[config.mk]
export PLATFORM = asap7
export DESIGN_NAME = seq_scan_ctrl_flat
export DESIGN_NICKNAME = d
export VERILOG_FILES = /design/src/rtl/seq_scan_ctrl_if.sv /design/src/rtl/seq_scan_ctrl.sv /design/src/flat_wrapper.sv
export SDC_FILE = /design/constraint.sdc
export NUM_CORES = 1
export LEC_CHECK = 0
export BUFFER_PORTS_ARGS = -buffer_cell BUFx2_ASAP7_75t_R
export CAP_MARGIN = 20
export CORE_MARGIN = 1
export CORE_UTILIZATION = 50
export CORNER = TC
export DETAILED_ROUTE_END_ITERATION = 10
export GPL_ROUTABILITY_DRIVEN = 0
export PLACE_DENSITY_LB_ADDON = 0.2
export SKIP_LAST_GASP = 1
export SYNTH_ARGS = -nofsm -noshare
export SYNTH_HDL_FRONTEND = slang
export SYNTH_SLANG_ARGS = --single-unit
export TNS_END_PERCENT = 5
[constraint.sdc]
# times in ps, capacitances in fF
create_clock -name ck -period 730 [get_ports ck]
set_input_delay 146 -clock ck [delete_from_list [all_inputs] [get_ports ck]]
set_output_delay 146 -clock ck [all_outputs]
set_load 2 [all_outputs]
[src/rtl/seq_scan_ctrl_if.sv]
// Control, configuration, serial data and status bundle for seq_scan_ctrl.
interface seq_scan_ctrl_if #(
  parameter int PW = 4,
  parameter int CW = 4
);
  logic          start;
  logic          abort;
  logic [PW-1:0] cfg_pat;
  logic [2:0]    cfg_len;
  logic          cfg_ovl;
  logic [CW-1:0] cfg_max;
  logic          din;
  logic          din_vld;
  logic          busy;
  logic          done;
  logic          hit;
  logic [CW-1:0] cnt;
  logic [1:0]    st;

  modport master (
    output start, abort, cfg_pat, cfg_len, cfg_ovl, cfg_max, din, din_vld,
    input  busy, done, hit, cnt, st
  );

  modport slave (
    input  start, abort, cfg_pat, cfg_len, cfg_ovl, cfg_max, din, din_vld,
    output busy, done, hit, cnt, st
  );
endinterface

[src/rtl/seq_scan_ctrl.sv]
// Serial bit-pattern scanner: counts matches of a latched pattern in a din stream,
// with optional overlap, match-count stop and abort. State advances on falling ck.
module seq_scan_ctrl #(
  parameter int PW = 4,
  parameter int CW = 4
) (
  input logic            ck,
  input logic            rs,
  seq_scan_ctrl_if.slave bus
);

  localparam int LW = $clog2(PW + 1);

  typedef enum logic [1:0] {
    IDLE = 2'b00,
    LOAD = 2'b01,
    SCAN = 2'b10,
    DONE = 2'b11
  } state_e;

  state_e        state_q, state_d;
  logic [PW-1:0] pat_q, pat_d;
  logic [LW-1:0] len_q, len_d;
  logic          ovl_q, ovl_d;
  logic [CW-1:0] max_q, max_d;
  logic [PW-1:0] sr_q, sr_d;
  logic [LW-1:0] nb_q, nb_d;
  logic [CW-1:0] cnt_q, cnt_d;
  logic          hit_q, hit_d;
  logic          done_q, done_d;

  logic [31:0]   len_ext;
  logic [LW-1:0] eff_len;
  logic [PW-1:0] mask;
  logic [PW-1:0] sr_shift;
  logic [LW-1:0] nb_inc;
  logic [CW-1:0] cnt_inc;
  logic          match;

  // Out-of-range lengths (0 or wider than the shift register) fall back to PW.
  always_comb begin
    len_ext = {29'b0, bus.cfg_len};
    if (len_ext != 32'd0 && len_ext <= 32'(PW)) eff_len = LW'(len_ext);
    else                                        eff_len = LW'(PW);
  end

  always_comb begin
    mask = '0;
    for (int unsigned i = 0; i < PW; i++) mask[i] = (i < 32'(len_q));
  end

  assign sr_shift = {sr_q[PW-2:0], bus.din};
  assign nb_inc   = (nb_q == LW'(PW)) ? nb_q : nb_q + LW'(1);
  assign cnt_inc  = (cnt_q == '1) ? cnt_q : cnt_q + CW'(1);
  assign match    = (nb_inc >= len_q) && (((sr_shift ^ pat_q) & mask) == '0);

  always_comb begin
    state_d = state_q;
    pat_d   = pat_q;
    len_d   = len_q;
    ovl_d   = ovl_q;
    max_d   = max_q;
    sr_d    = sr_q;
    nb_d    = nb_q;
    cnt_d   = cnt_q;
    hit_d   = 1'b0;
    done_d  = 1'b0;
    case (state_q)
      IDLE: if (bus.start) state_d = LOAD;
      LOAD: begin
        pat_d   = bus.cfg_pat;
        len_d   = eff_len;
        ovl_d   = bus.cfg_ovl;
        max_d   = bus.cfg_max;
        sr_d    = '0;
        nb_d    = '0;
        cnt_d   = '0;
        state_d = SCAN;
      end
      SCAN: begin
        // Abort discards any bit presented on the same edge.
        if (bus.abort) begin
          state_d = DONE;
          done_d  = 1'b1;
        end else if (bus.din_vld) begin
          sr_d = sr_shift;
          nb_d = (match && !ovl_q) ? '0 : nb_inc;
          if (match) begin
            hit_d = 1'b1;
            cnt_d = cnt_inc;
            if (max_q != '0 && cnt_inc == max_q) begin
              state_d = DONE;
              done_d  = 1'b1;
            end
          end
        end
      end
      DONE: state_d = IDLE;
      default: state_d = IDLE;
    endcase
  end

  always_ff @(negedge ck or posedge rs) begin
    if (rs) begin
      state_q <= IDLE;
      pat_q   <= '0;
      len_q   <= '0;
      ovl_q   <= 1'b0;
      max_q   <= '0;
      sr_q    <= '0;
      nb_q    <= '0;
      cnt_q   <= '0;
      hit_q   <= 1'b0;
      done_q  <= 1'b0;
    end else begin
      state_q <= state_d;
      pat_q   <= pat_d;
      len_q   <= len_d;
      ovl_q   <= ovl_d;
      max_q   <= max_d;
      sr_q    <= sr_d;
      nb_q    <= nb_d;
      cnt_q   <= cnt_d;
      hit_q   <= hit_d;
      done_q  <= done_d;
    end
  end

  assign bus.busy = (state_q == LOAD) || (state_q == SCAN);
  assign bus.done = done_q;
  assign bus.hit  = hit_q;
  assign bus.cnt  = cnt_q;
  assign bus.st   = state_q;

endmodule

[src/flat_wrapper.sv]
// flat-port wrapper written by rule: the top's interface ports become plain ports
module seq_scan_ctrl_flat 
#(
  parameter int PW = 4,
  parameter int CW = 4
)
  (ck, rs, bus_start, bus_abort, bus_cfg_pat, bus_cfg_len, bus_cfg_ovl, bus_cfg_max, bus_din, bus_din_vld, bus_busy, bus_done, bus_hit, bus_cnt, bus_st);
  seq_scan_ctrl_if #(.PW(PW), .CW(CW)) bus_i ();
  input logic ck;
  input logic rs;
  input wire logic [$bits(bus_i.start)-1:0] bus_start;
  input wire logic [$bits(bus_i.abort)-1:0] bus_abort;
  input wire logic [$bits(bus_i.cfg_pat)-1:0] bus_cfg_pat;
  input wire logic [$bits(bus_i.cfg_len)-1:0] bus_cfg_len;
  input wire logic [$bits(bus_i.cfg_ovl)-1:0] bus_cfg_ovl;
  input wire logic [$bits(bus_i.cfg_max)-1:0] bus_cfg_max;
  input wire logic [$bits(bus_i.din)-1:0] bus_din;
  input wire logic [$bits(bus_i.din_vld)-1:0] bus_din_vld;
  output wire logic [$bits(bus_i.busy)-1:0] bus_busy;
  output wire logic [$bits(bus_i.done)-1:0] bus_done;
  output wire logic [$bits(bus_i.hit)-1:0] bus_hit;
  output wire logic [$bits(bus_i.cnt)-1:0] bus_cnt;
  output wire logic [$bits(bus_i.st)-1:0] bus_st;
  assign bus_i.start = bus_start;
  assign bus_i.abort = bus_abort;
  assign bus_i.cfg_pat = bus_cfg_pat;
  assign bus_i.cfg_len = bus_cfg_len;
  assign bus_i.cfg_ovl = bus_cfg_ovl;
  assign bus_i.cfg_max = bus_cfg_max;
  assign bus_i.din = bus_din;
  assign bus_i.din_vld = bus_din_vld;
  assign bus_busy = bus_i.busy;
  assign bus_done = bus_i.done;
  assign bus_hit = bus_i.hit;
  assign bus_cnt = bus_i.cnt;
  assign bus_st = bus_i.st;
  seq_scan_ctrl #(.PW(PW), .CW(CW)) u_core (.ck(ck), .rs(rs), .bus(bus_i));
endmodule
Word-level counts from Yosys, hierarchy flattened
Index checks and enable logic that the tools add are counted.

word-level totals
  register bits = 26
  input port bits = 18
  output and inout port bits = 9
  word-level logic and storage cells = 76

operators by class
  add/sub/neg operators = 2
  order comparisons = 6
  equal/unequal tests = 13
  multiplexer cells = 29
  bitwise gates (word level) = 2
  reduce and logical (&&, ||, !) cells = 14

operators by type and width
  operator               count
  $mux W3                7
  $mux W4                4
  $pmux W3 S2            2
  $mux W2                5
  $mux W1                9
  $pmux W2 S4            1
  $pmux W4 S2            1
  $reduce_and A4 Y1      2
  $lt A1 B3 Y1 const A   2
  $lt A2 B3 Y1 const A   2
  $ne A2 B2 Y1 const B   3
  $ne A3 B2 Y1 const B   2
  $add A4 B1 Y4 const B  1
  $and A4 B4 Y4          1
  $eq A2 B2 Y1 const B   2
  $eq A4 B4 Y1           1
  $eq A4 B4 Y1 const B   1
  $logic_and A1 B1 Y1    4
  $logic_not A4 Y1       1
  $reduce_bool A4 Y1     1
  $xor A4 B4 Y4          1
  $add A3 B1 Y3 const B  1
  $eq A3 B3 Y1 const B   1
  $ge A3 B3 Y1           1
  other kinds (10)       10

Logic depth before layout (Yosys ltp)
Gate-level depths: netlist of run 1.

  word-level depth = 9
  depth in mapped cells = 7
  depth with buffers taken out = 6

==> metrics.txt, run 1 <==
CTS Root Cell BUFx2; RSZ-0062 raised after global routing true; Max-cap violations 0; Power, Total 250 uW; Area after DPL 26.6 um2; Clock transition at path regs 16 ps; Final Net Count 266; power density cells 8560 nW/um2; Peak VDD IR 0.00178 V; Worst path slowest cell DFFASRHQNx1; Initial DRC Count 42; Rows 24; Hold Slack 59.3 ps; post-DP HPWL 322 um; routed wl M3 232 um; Critical Path End Type output port; Yosys reg bits 26; Post-Syn Area 22.5 um2; hold depth 1; worst path cell trace AND2x4 > OR2x2 > BUFx6f; Yosys warning count 1; FFs w/ async S/R, synth 100%; Die Ht 8.71 um; CTS Buf Count 3; H-tree depth 1; drt first pass iters 2; core area 43.0 um2; TritonCTS Sinks 26; global-route wire length before repair 746 um; diode count 0; outcome finished with violations; Final Skew 9.15 ps; GRT Overall Usage 7.57%; Syn Inst Count 163; Hold Vio Cnt, Final 0; post-route antenna net violation count 0; final wirelength 451 um; Setup-failing EPs final 1; M2 WL 149 um; Die Area 75.9 um2; DR vias/cell 6.19; footprint of the multi-input gates 11.1 um2; Worst Tran Pin Value 181 ps; worst skew pair latency 71 ps; share of cells above drive strength 1 35.2%; r2r setup slk 399 ps; reg2reg end u_core.nb_q[2]$_DFFE_NP0P_; Rel. slew slack 43.5%; HP Class flip-flop to flip-flop; pin count of the biggest net entering global routing 27; CP max FO 4; critical path's top delay family flip-flops; Longest Clk Path Bufs 2; Hold Path Origin u_core.sr_q[1]$_DFFE_NP0P_; vias post-DR 1826; CTS tree built; Initial Utilization 52.3%; CP Data Arrival Time 592 ps; syn avg cell area 0.138 um2; Yosys cell types 30; Synth top cells by count 26 x DFFASRHQNx1, 20 x INVx1, 19 x OA21x2; most area-hungry cell type in the Yosys netlist DFFASRHQNx1; Startpoint Class flip-flop; Pleak 0.0209 uW; Required @ worst endpoint 584 ps; GRT M4 Usage 2.79%; Area contributors post-synth DFFASRHQNx1 44%, OA21x2 8.6%, AND3x1 4.3%, INVx1 3.9%, XNOR2x2 3.6%; GRT M2 Usage 15.0%; Max stage delay on crit path 82 ps; M3 usage 15.6%; Ports 27; drt wl/cell 1.53 um; Most Crowded Layer GR M3; total grt overflow 0; top-count cell post-synth DFFASRHQNx1; end point of the worst hold path u_core.sr_q[2]$_DFFE_NP0P_; wire length on M4 49 um; Max Slew Vio Count 0; Post-Place Setup Slack 16.2 ps; register area 9.86 um2; Area Growth Syn to Fin 29.6%; Fill cells 243; Main synth FF type DFFASRHQNx1; buffers and inverters on the worst path 1; Critical R2R Launch u_core.bus.st[0]$_DFFE_NP0P_; Worst Reg-to-Reg Cells 7; die width 8.71 um; vias in the first global route 1744; Worst Setup Slack, final -7.88 ps; PortBufs 26; DRC Markers 0; failing checks negative setup slack; Setup CP Type flip-flop to output port; sequential share of the synthesized area 43.8%; Core Util, Final 67.8%; Finished Cell Area 29.2 um2; Synth top area share 43.8%
[final cells by class]
type	instances	area share (%)
Inverter	23	3.75
Multi-Input combinational cell	106	37.9
Clock inverter	26	3.90
Clock buffer	4	2.25
Sequential cell	26	33.8
Tie cell	26	3.90
Timing Repair Buffer	36	9.74
Tap cell	48	4.80
[report_power, final]
part           switching, uW  internal [uW]
clock network           25.1           24.2
logic                   53.2           68.5
registers               19.7           59.3
total                   98.0            152
[timing repair]
item | 4_1_cts | 5_1_grt
pin swaps | 1 | 1
setup buffers | 7 | 1
hold buffers | 0 | 0
setup endpoints to repair | 1 | 2
hold endpoints to repair | 0 | 0
gates resized for setup | 3 | 1
gates cloned | 0 | 0
[worst max path at each step]
stage | depth (start not counted) | from | slack (ps) | end
floorplan | 7 | bus_din_vld | 36 | u_core.nb_q[2]$_DFFE_NP0P_
global placement | 7 | bus_din | 21 | u_core.bus.cnt[3]$_DFFE_NP0P_
detailed placement | 7 | bus_din_vld | 16 | u_core.nb_q[2]$_DFFE_NP0P_
CTS | 3 | u_core.bus.st[0]$_DFFE_NP0P_ | -6 | bus_busy
global route | 4 | u_core.bus.st[1]$_DFFE_NP0P_ | -14 | bus_busy
finish | 3 | u_core.bus.st[0]$_DFFE_NP0P_ | -8 | bus_busy
[placed cells by master, fill, tap and decap left out, types with 2 or more instances in the layout]
cell type    netlist  final
INVx1             20     45
INVx2              3      3
AND2x4             1      3
AOI21x1            2      2
AND4x1             2      2
XNOR2x2            5      5
BUFx3              2     10
BUFx2              3     28
OR2x2              6      6
OAI21x1            5      5
AND5x1             2      2
OA21x2            19     19
DFFASRHQNx1       26     26
OA211x2            4      4
AO221x1            2      2
AO21x1             8      8
NAND2x1            9      9
OR3x1              9      9
AO32x1             4      4
AO22x1             2      2
NOR2x1             4      4
AND3x1            11     11
AND2x2             5      3
TIEHIx1            1     26
OR4x1              3      3
[logic make-up after synthesis]
| kind of cell | Yosys count | share of synthesized area (%) |
|---|---|---|
| buffers and inverters | 30 | 7.44 |
| AO/OA/AOI/OAI | 48 | 23.3 |
| other | 1 | 0.194 |
| XOR/XNOR | 6 | 4.27 |
| AND/OR/NAND/NOR | 52 | 21.0 |
| flip-flops | 26 | 43.8 |
[worst register-to-register path, stage delays in order, from the launching register on]
cell and delay [ps]:
DFFASRHQNx1 82, INVx4 16, BUFx3 21, NAND2x1 59
AND2x4 50, OR4x1 44, OAI21x1 11, AO32x2 30
[layer usage]
| layer | up-vias | part of all wire (%) |
|---|---|---|
| M5 | 0 | 4.2 |
| M1 | 706 | - |
| M6 | 0 | 0 |
| M7 | - | 0 |
| M3 | 110 | 51 |
| M4 | 23 | 11 |
| M2 | 987 | 33 |
[registers in the layout (all words and copies together) (netlist names)]
signal	flops
u_core.bus.hit	1
u_core.nb_q	3
u_core.bus.done	1
u_core.len_q	3
u_core.bus.st	2
u_core.pat_q	4
u_core.max_q	4
u_core.bus.cnt	4
u_core.ovl_q	1
u_core.sr_q	3
[metrics by stage]
| step | cells | TNS (ps) |
|---|---|---|
| global route | 295 | -14.5 |
| finish | 295 | -7.88 |
| detailed placement | 258 | 0 |
| global placement | 258 | 0 |
| CTS | 294 | -6.10 |
| floorplan | 188 | 0 |
Note: power is estimated with default switching activity, not from simulation.
==> inputs of run 2 (changes only) <==
- ABC_AREA: not set -> 1
==> run 2 against run 1 <==
Effect of this change:
- the flow now finishes without violations
- combinational power rose by 22%
- cell count rose by 4.7%
- wire length fell by 9.3%
- flip-flop and latch count did not move
- first-iteration DRC count fell by 81%
- global-route usage fell by 0.72 points
- via count fell by 5.8%
- synthesized area rose by 9.1%
- power rose by 4.4%
- critical path type unchanged
- critical endpoint unchanged
==> metrics.txt, run 2 <==
Area Growth Syn to Fin 25.3%; share of cells above drive strength 1 27.8% (-7.4 points); PortBufs 26 (unchanged); Max-cap violations 0 (unchanged); wire length on M4 40 um (-18%); Max Slew Vio Count 0 (unchanged); commonest non-fill, non-tap cell in the layout INVx1; TritonCTS Sinks 26 (unchanged); total grt overflow 0 (unchanged); CP max FO 3 (-1); Setup Total Neg Slack 0 ps (+7.88 ps); Area contributors post-synth DFFASRHQNx1 40%, NOR2x1 7.1%, OAI21x1 6.6%, NAND2x1 6.4%, NAND3x1 5.2%; H-tree depth 1 (unchanged); Clock transition at path regs 16 ps (about the same); CP Data Arrival Time 579 ps (-13 ps); die width 9.01 um (+3.4%); Ports 27 (unchanged); Comb power frac 57.1% (+8.4 points); Rel. slew slack 64.9% (+21 points); FFs w/ async S/R, synth 100% (unchanged); Startpoint Class flip-flop; drt wl/cell 1.32 um (-13%); pin count of the biggest net entering global routing 26 (-3.7%); Setup CP Type flip-flop to output port; syn avg cell area 0.141 um2 (+2.2%); sequential share of the synthesized area 40.1% (-3.6 points); Switch Pwr 125 uW (+27%); buffers and inverters on the worst path 3 (+2); Final Net Count 279 (+4.9%); Hold Path Origin u_core.sr_q[2]$_DFFE_NP0P_; global-route wire length before repair 702 um (-5.9%); HP Class flip-flop to flip-flop; Pleak 0.0196 uW (-6.4%); hold depth 2 (+1); Power, Total 261 uW (+4.4%); Longest Clk Path Bufs 2 (unchanged); Switching Share 47.9% (+8.7 points); Synth top cells by count 26 x DFFASRHQNx1, 20 x NOR2x1, 19 x INVx1; Initial DRC Count 8 (-81%); worst skew pair latency 68 ps (-4 ps); CTS Root Cell BUFx2; Critical R2R Launch u_core.nb_q[0]$_DFFE_NP0P_; Hold Vio Cnt, Final 0 (unchanged); Yosys warning count 1 (unchanged); P_int 136 uW (-11%); top-count cell post-synth DFFASRHQNx1; Critical Path End Type output port; worst path cell trace INVx3 > NOR2x2 > INVx2 > NAND2x1 > BUFx3; outcome complete, no violations; most area-hungry cell type in the Yosys netlist DFFASRHQNx1; power density cells 8470 nW/um2 (-1.1%); M2 WL 155 um (+4.0%); post-DP HPWL 317 um (-1.5%); commonest cells after routing, fill and taps aside 43 x INVx1, 28 x BUFx2, 26 x DFFASRHQNx1, 26 x TIEHIx1, 20 x NOR2x1; Setup-failing EPs final 0 (-1); final wirelength 409 um (-9.3%); vias post-DR 1721 (-5.8%); Highest Signal Layer M5; drt first pass iters 2 (unchanged); Die Ht 9.01 um (+3.4%); Final Skew 7.23 ps (-1.92 ps); Worst Setup SP u_core.bus.st[0]$_DFFE_NP0P_; Initial Utilization 52.2% (-0.089 points); Syn Inst Count 174 (+6.7%); Required @ worst endpoint 584 ps (about the same); WP depth 5 (+2); Yosys cell types 29 (-3.3%); Max stage delay on crit path 75 ps (-7 ps); core area 47.0 um2 (+9.2%); RSZ-0062 raised after global routing true; Synth top area share 40.1% (-3.6 points); sequential share of power 29.8% (-1.8 points); hold bufs inserted after CTS 0 (unchanged); GRT Overall Usage 6.85% (-0.72 points); Rows 25 (+4.2%); Die Area 81.2 um2 (+6.9%); post-route antenna net violation count 0 (unchanged); Worst path slowest cell DFFASRHQNx1; Peak VDD IR 0.00185 V (+3.7%); DRC Markers 0 (unchanged); diode count 0 (unchanged); Yosys reg bits 26 (unchanged); Hold Slack 74.3 ps (+14.9 ps); Post-Syn Area 24.6 um2 (+9.1%); vias in the first global route 1722 (-1.3%); Main synth FF type DFFASRHQNx1; DR vias/cell 5.57 (-10%); CTS Buf Count 3 (unchanged); Worst Tran Pin Value 112 ps (-68.7 ps); Clk network pwr share 13.1% (-6.6 points); critical path's top delay family flip-flops; routed wl M3 191 um (-18%); CTS tree built; Worst Reg-to-Reg Cells 7 (unchanged)
[run 2: final cells by class]
| cell class | count | area [um2] |
|---|---|---|
| Sequential cell | 26 | 9.86 |
| Tie cell | 26 | 1.14 |
| Clock buffer | 3 | 0.219 |
| Multi-Input combinational cell | 116 | 12.9 |
| Clock inverter | 26 | 1.14 |
| Tap cell | 50 | 1.46 |
| Timing Repair Buffer | 37 | 2.87 |
| Fill cell | 284 | 16.2 |
| Inverter | 25 | 1.22 |
[run 2: kinds of logic (layout without fill, tap and decap cells)]
kind of cell              Yosys count  in the layout  share of synthesized area [%]
DFF                                26             26                           40.1
buffers and inverters              31             91                           7.24
xor gates and xnor gates           10             10                           6.59
and+or+nand+nor                    66             66                           27.7
AOI/OAI and AO/OA                  40             40                           18.2
other                               1             26                          0.178
[run 2: worst reg2reg max path, stage delays in order, from the launching register on]
cell and delay, ps:
DFFASRHQNx1 86, XOR2x2 47, NAND2x2 14, OAI21x1 18, OR2x2 28, AOI21x1 34, NOR2x2 25, OAI21x1 16
[run 2: power by group through the flow]
| stage | sequential, uW | clock (uW) | combinational [uW] |
|---|---|---|---|
| final | 77.7 | 34.1 | 149 |
| after global routing | 79.1 | 38.3 | 157 |
| after CTS | 77.9 | 34.8 | 146 |
| after detailed placement | 79.8 | 8.41 | 139 |
| after global placement | 79.8 | 8.41 | 138 |
| after floorplan | 73.4 | 8.41 | 129 |
[run 2: worst paths after layout]
path / slack [ps] / end
max: 5 / bus_busy
min: 74 / u_core.sr_q[2]$_DFFE_NP0P_
max reg2reg: 444 / u_core.nb_q[1]$_DFFE_NP0P_
min reg2reg: 74 / u_core.sr_q[2]$_DFFE_NP0P_
max in group asynchronous: 182 / u_core.len_q[2]$_DFFE_NP0P_
min in group asynchronous: 467 / u_core.max_q[1]$_DFFE_NP0P_
[run 2: metrics by stage]
| stage | std cells | setup WS (ps) | instance area [um2] | utilization [%] |
|---|---|---|---|---|
| floorplan | 199 | 41.3 | 25.7 | - |
| detailed placement | 274 | 20.4 | 28.8 | 61.3 |
| CTS | 306 | 0.256 | 30.5 | 64.9 |
| finish | 309 | 5.32 | 30.8 | 65.5 |
| global route | 309 | -5.21 | 30.8 | 65.5 |
| global placement | 274 | 24.0 | 28.8 | 61.3 |
[run 2: routing by layer]
metal | vias to the layer above | global-route usage, %
M6 | 0 | 0
M4 | 28 | 3.39
M3 | 99 | 13.0
M2 | 896 | 14.2
M7 | - | 0
M5 | 0 | 3.33
M1 | 698 | -
[run 2: what timing repair did]
| action | CTS | global route |
|---|---|---|
| resized for setup | 1 | 1 |
| gates cloned | 0 | 0 |
| setup buffers | 4 | 3 |
| pin swaps | 0 | 2 |
| setup endpoints to repair | 1 | 1 |
==> inputs of run 3 (changes only) <==
- CORE_UTILIZATION: 50 -> 55
==> run 3 against run 2 <==
Effect of this change:
- die area fell by 7.1%
- via count is 0.64% higher
- critical endpoint unchanged
- highest routed layer unchanged
- wire length rose by 3.9%
- flip-flop and latch count unchanged
- first-iteration DRC count rose to 4.4 times the previous value
- cell count fell by 0.65%
==> metrics.txt, run 3 (synthesis results as in run 2) <==
final wirelength 425 um (+3.9%); buffers and inverters on the worst path 3 (unchanged); Critical Path End Type output port; Clk network pwr share 13.1% (about the same); H-tree depth 1 (unchanged); footprint of the multi-input gates 12.9 um2 (unchanged); r2r setup slk 441 ps (-3 ps); TritonCTS Sinks 26 (unchanged); register area 9.86 um2 (unchanged); Max Slew Vio Count 0 (unchanged); Setup-failing EPs final 0 (unchanged); CTS tree built; wire length on M4 45 um (+13%); global-route wire length before repair 740 um (+5.4%); Worst Reg-to-Reg Cells 8 (+1); share of cells above drive strength 1 27.8% (unchanged); Switching Share 48.1% (+0.23 points); GRT Overall Usage 7.53% (+0.68 points); P_int 136 uW (+0.15%); worst skew pair latency 68 ps (about the same); Post-Place Setup Slack 17.5 ps (-2.92 ps); pin count of the biggest net entering global routing 26 (unchanged); routed wl M3 220 um (+15%); vias post-DR 1732 (+0.64%); diode count 0 (unchanged); Fill cells 230 (-19%); Worst Setup SP u_core.bus.st[1]$_DFFE_NP0P_; Worst Tran Pin Value 121 ps (+8.45 ps); power density cells 8530 nW/um2 (+0.74%); Rows 24 (-4.0%); Ports 27 (unchanged); Switch Pwr 126 uW (+1.1%); Worst path slowest cell DFFASRHQNx1; Max stage delay on crit path 66 ps (-9 ps); vias in the first global route 1813 (+5.3%); sequential share of power 29.8% (about the same); commonest cells after routing, fill and taps aside 43 x INVx1, 28 x BUFx2, 26 x DFFASRHQNx1, 26 x TIEHIx1, 20 x NOR2x1; CTS Buf Count 3 (unchanged); Final Net Count 279 (unchanged); Hold Vio Cnt, Final 0 (unchanged); CTS Root Cell BUFx2; DR vias/cell 5.64 (+1.3%); Area Growth Syn to Fin 25.2%; Longest Clk Path Bufs 2 (unchanged); Comb power frac 57.1% (about the same); Required @ worst endpoint 584 ps (about the same); Initial Utilization 57.1% (+4.8 points); Final Skew 7.80 ps (+0.567 ps); commonest non-fill, non-tap cell in the layout INVx1; Critical Path Sink bus_busy; WP depth 5 (unchanged); reg2reg end u_core.nb_q[2]$_DFFE_NP0P_; Setup Total Neg Slack 0 ps (unchanged); DRC Markers 0 (unchanged); Initial DRC Count 35 (+27); CP max FO 2 (-1); Startpoint Class flip-flop; drt first pass iters 2 (unchanged); HP Class flip-flop to flip-flop; core area 43.0 um2 (-8.5%); most frequent cell on the critical path BUFx3; CP Data Arrival Time 580 ps (about the same); Pleak 0.0196 uW (+0.13%); post-DP HPWL 338 um (+6.7%); die width 8.68 um (-3.6%); outcome complete, no violations; Critical R2R Launch u_core.nb_q[0]$_DFFE_NP0P_; Peak VDD IR 0.00173 V (-6.7%); worst path cell trace BUFx3 > NOR2x2 > INVx3 > NAND2x1 > BUFx3; PortBufs 26 (unchanged); Clock transition at path regs 15 ps (about the same); RSZ-0062 raised after global routing true; critical path's top delay family flip-flops; Rel. slew slack 62.3% (-2.6 points); Worst Setup Slack, final 4.39 ps (-0.930 ps); Die Area 75.4 um2 (-7.1%); total grt overflow 0 (unchanged); Die Ht 8.68 um (-3.6%); M2 WL 142 um (-8.4%); Max-cap violations 0 (unchanged); Setup CP Type flip-flop to output port; post-route antenna net violation count 0 (unchanged); hold bufs inserted after CTS 0 (unchanged); drt wl/cell 1.38 um (+4.6%)
## run 3: what timing repair did
action	4_1_cts	5_1_grt
gates resized for setup	2	1
pin swaps	0	0
cloned	0	0
setup buffers	6	2
setup endpoints to repair	1	1
## run 3: tightest hold or removal path: stages, from the launching register on
cell	delay, ps
DFFASRHQNx1	58
INVx1	10
AO32x1	20
## run 3: through the flow
step | hold WS (ps) | utilization, % | instance area (um2) | cells | power, uW
2_1_floorplan | 70.2 | - | 25.7 | 199 | 211
3_3_place_gp | 71.7 | 66.7 | 28.7 | 271 | 223
3_5_place_dp | 74.9 | 66.7 | 28.7 | 271 | 226
4_1_cts | 74.6 | 71.0 | 30.6 | 305 | 260
5_1_grt | 77.3 | 71.4 | 30.7 | 307 | 274
6_report | 74.0 | 71.4 | 30.7 | 307 | 262
## run 3: final cells by class
| type | instances | share of cell area [%] |
|---|---|---|
| clock inverters | 26 | 3.70 |
| flip-flops and latches | 26 | 32.1 |
| tie cells | 26 | 3.70 |
| clock buffers | 3 | 0.711 |
| inverters | 25 | 4.03 |
| multi-input cells | 116 | 41.9 |
| well taps | 48 | 4.55 |
| repair buffers | 37 | 9.34 |
## run 3: worst min path at each step
stage	start	endpoint	slack, ps	cells after the start
floorplan	u_core.sr_q[2]$_DFFE_NP0P_	u_core.sr_q[2]$_DFFE_NP0P_	70	2
global placement	u_core.sr_q[2]$_DFFE_NP0P_	u_core.sr_q[2]$_DFFE_NP0P_	72	2
detailed placement	u_core.sr_q[2]$_DFFE_NP0P_	u_core.sr_q[2]$_DFFE_NP0P_	75	2
CTS	u_core.sr_q[2]$_DFFE_NP0P_	u_core.sr_q[2]$_DFFE_NP0P_	75	2
global route	u_core.sr_q[2]$_DFFE_NP0P_	u_core.sr_q[2]$_DFFE_NP0P_	77	2
finish	u_core.sr_q[2]$_DFFE_NP0P_	u_core.sr_q[2]$_DFFE_NP0P_	74	2
## run 3: routing by layer
metal,vias to the layer above,GRT usage (%),share of wire (%)
M1,698,-,-
M2,914,14.3,33
M3,103,15.8,52
M4,17,3.40,11
M5,0,3.22,3.8
M6,0,0,0
M7,-,0,0
## run 3: power by group through the flow
stage                     clock (uW)  combinational, uW  sequential [uW]
after floorplan                 8.41                129             73.4
after global placement          8.41                136             79.4
after detailed placement        8.41                138             79.9
after CTS                       34.5                147             78.5
after global routing            37.6                157             79.2
final                           34.4                150             78.2
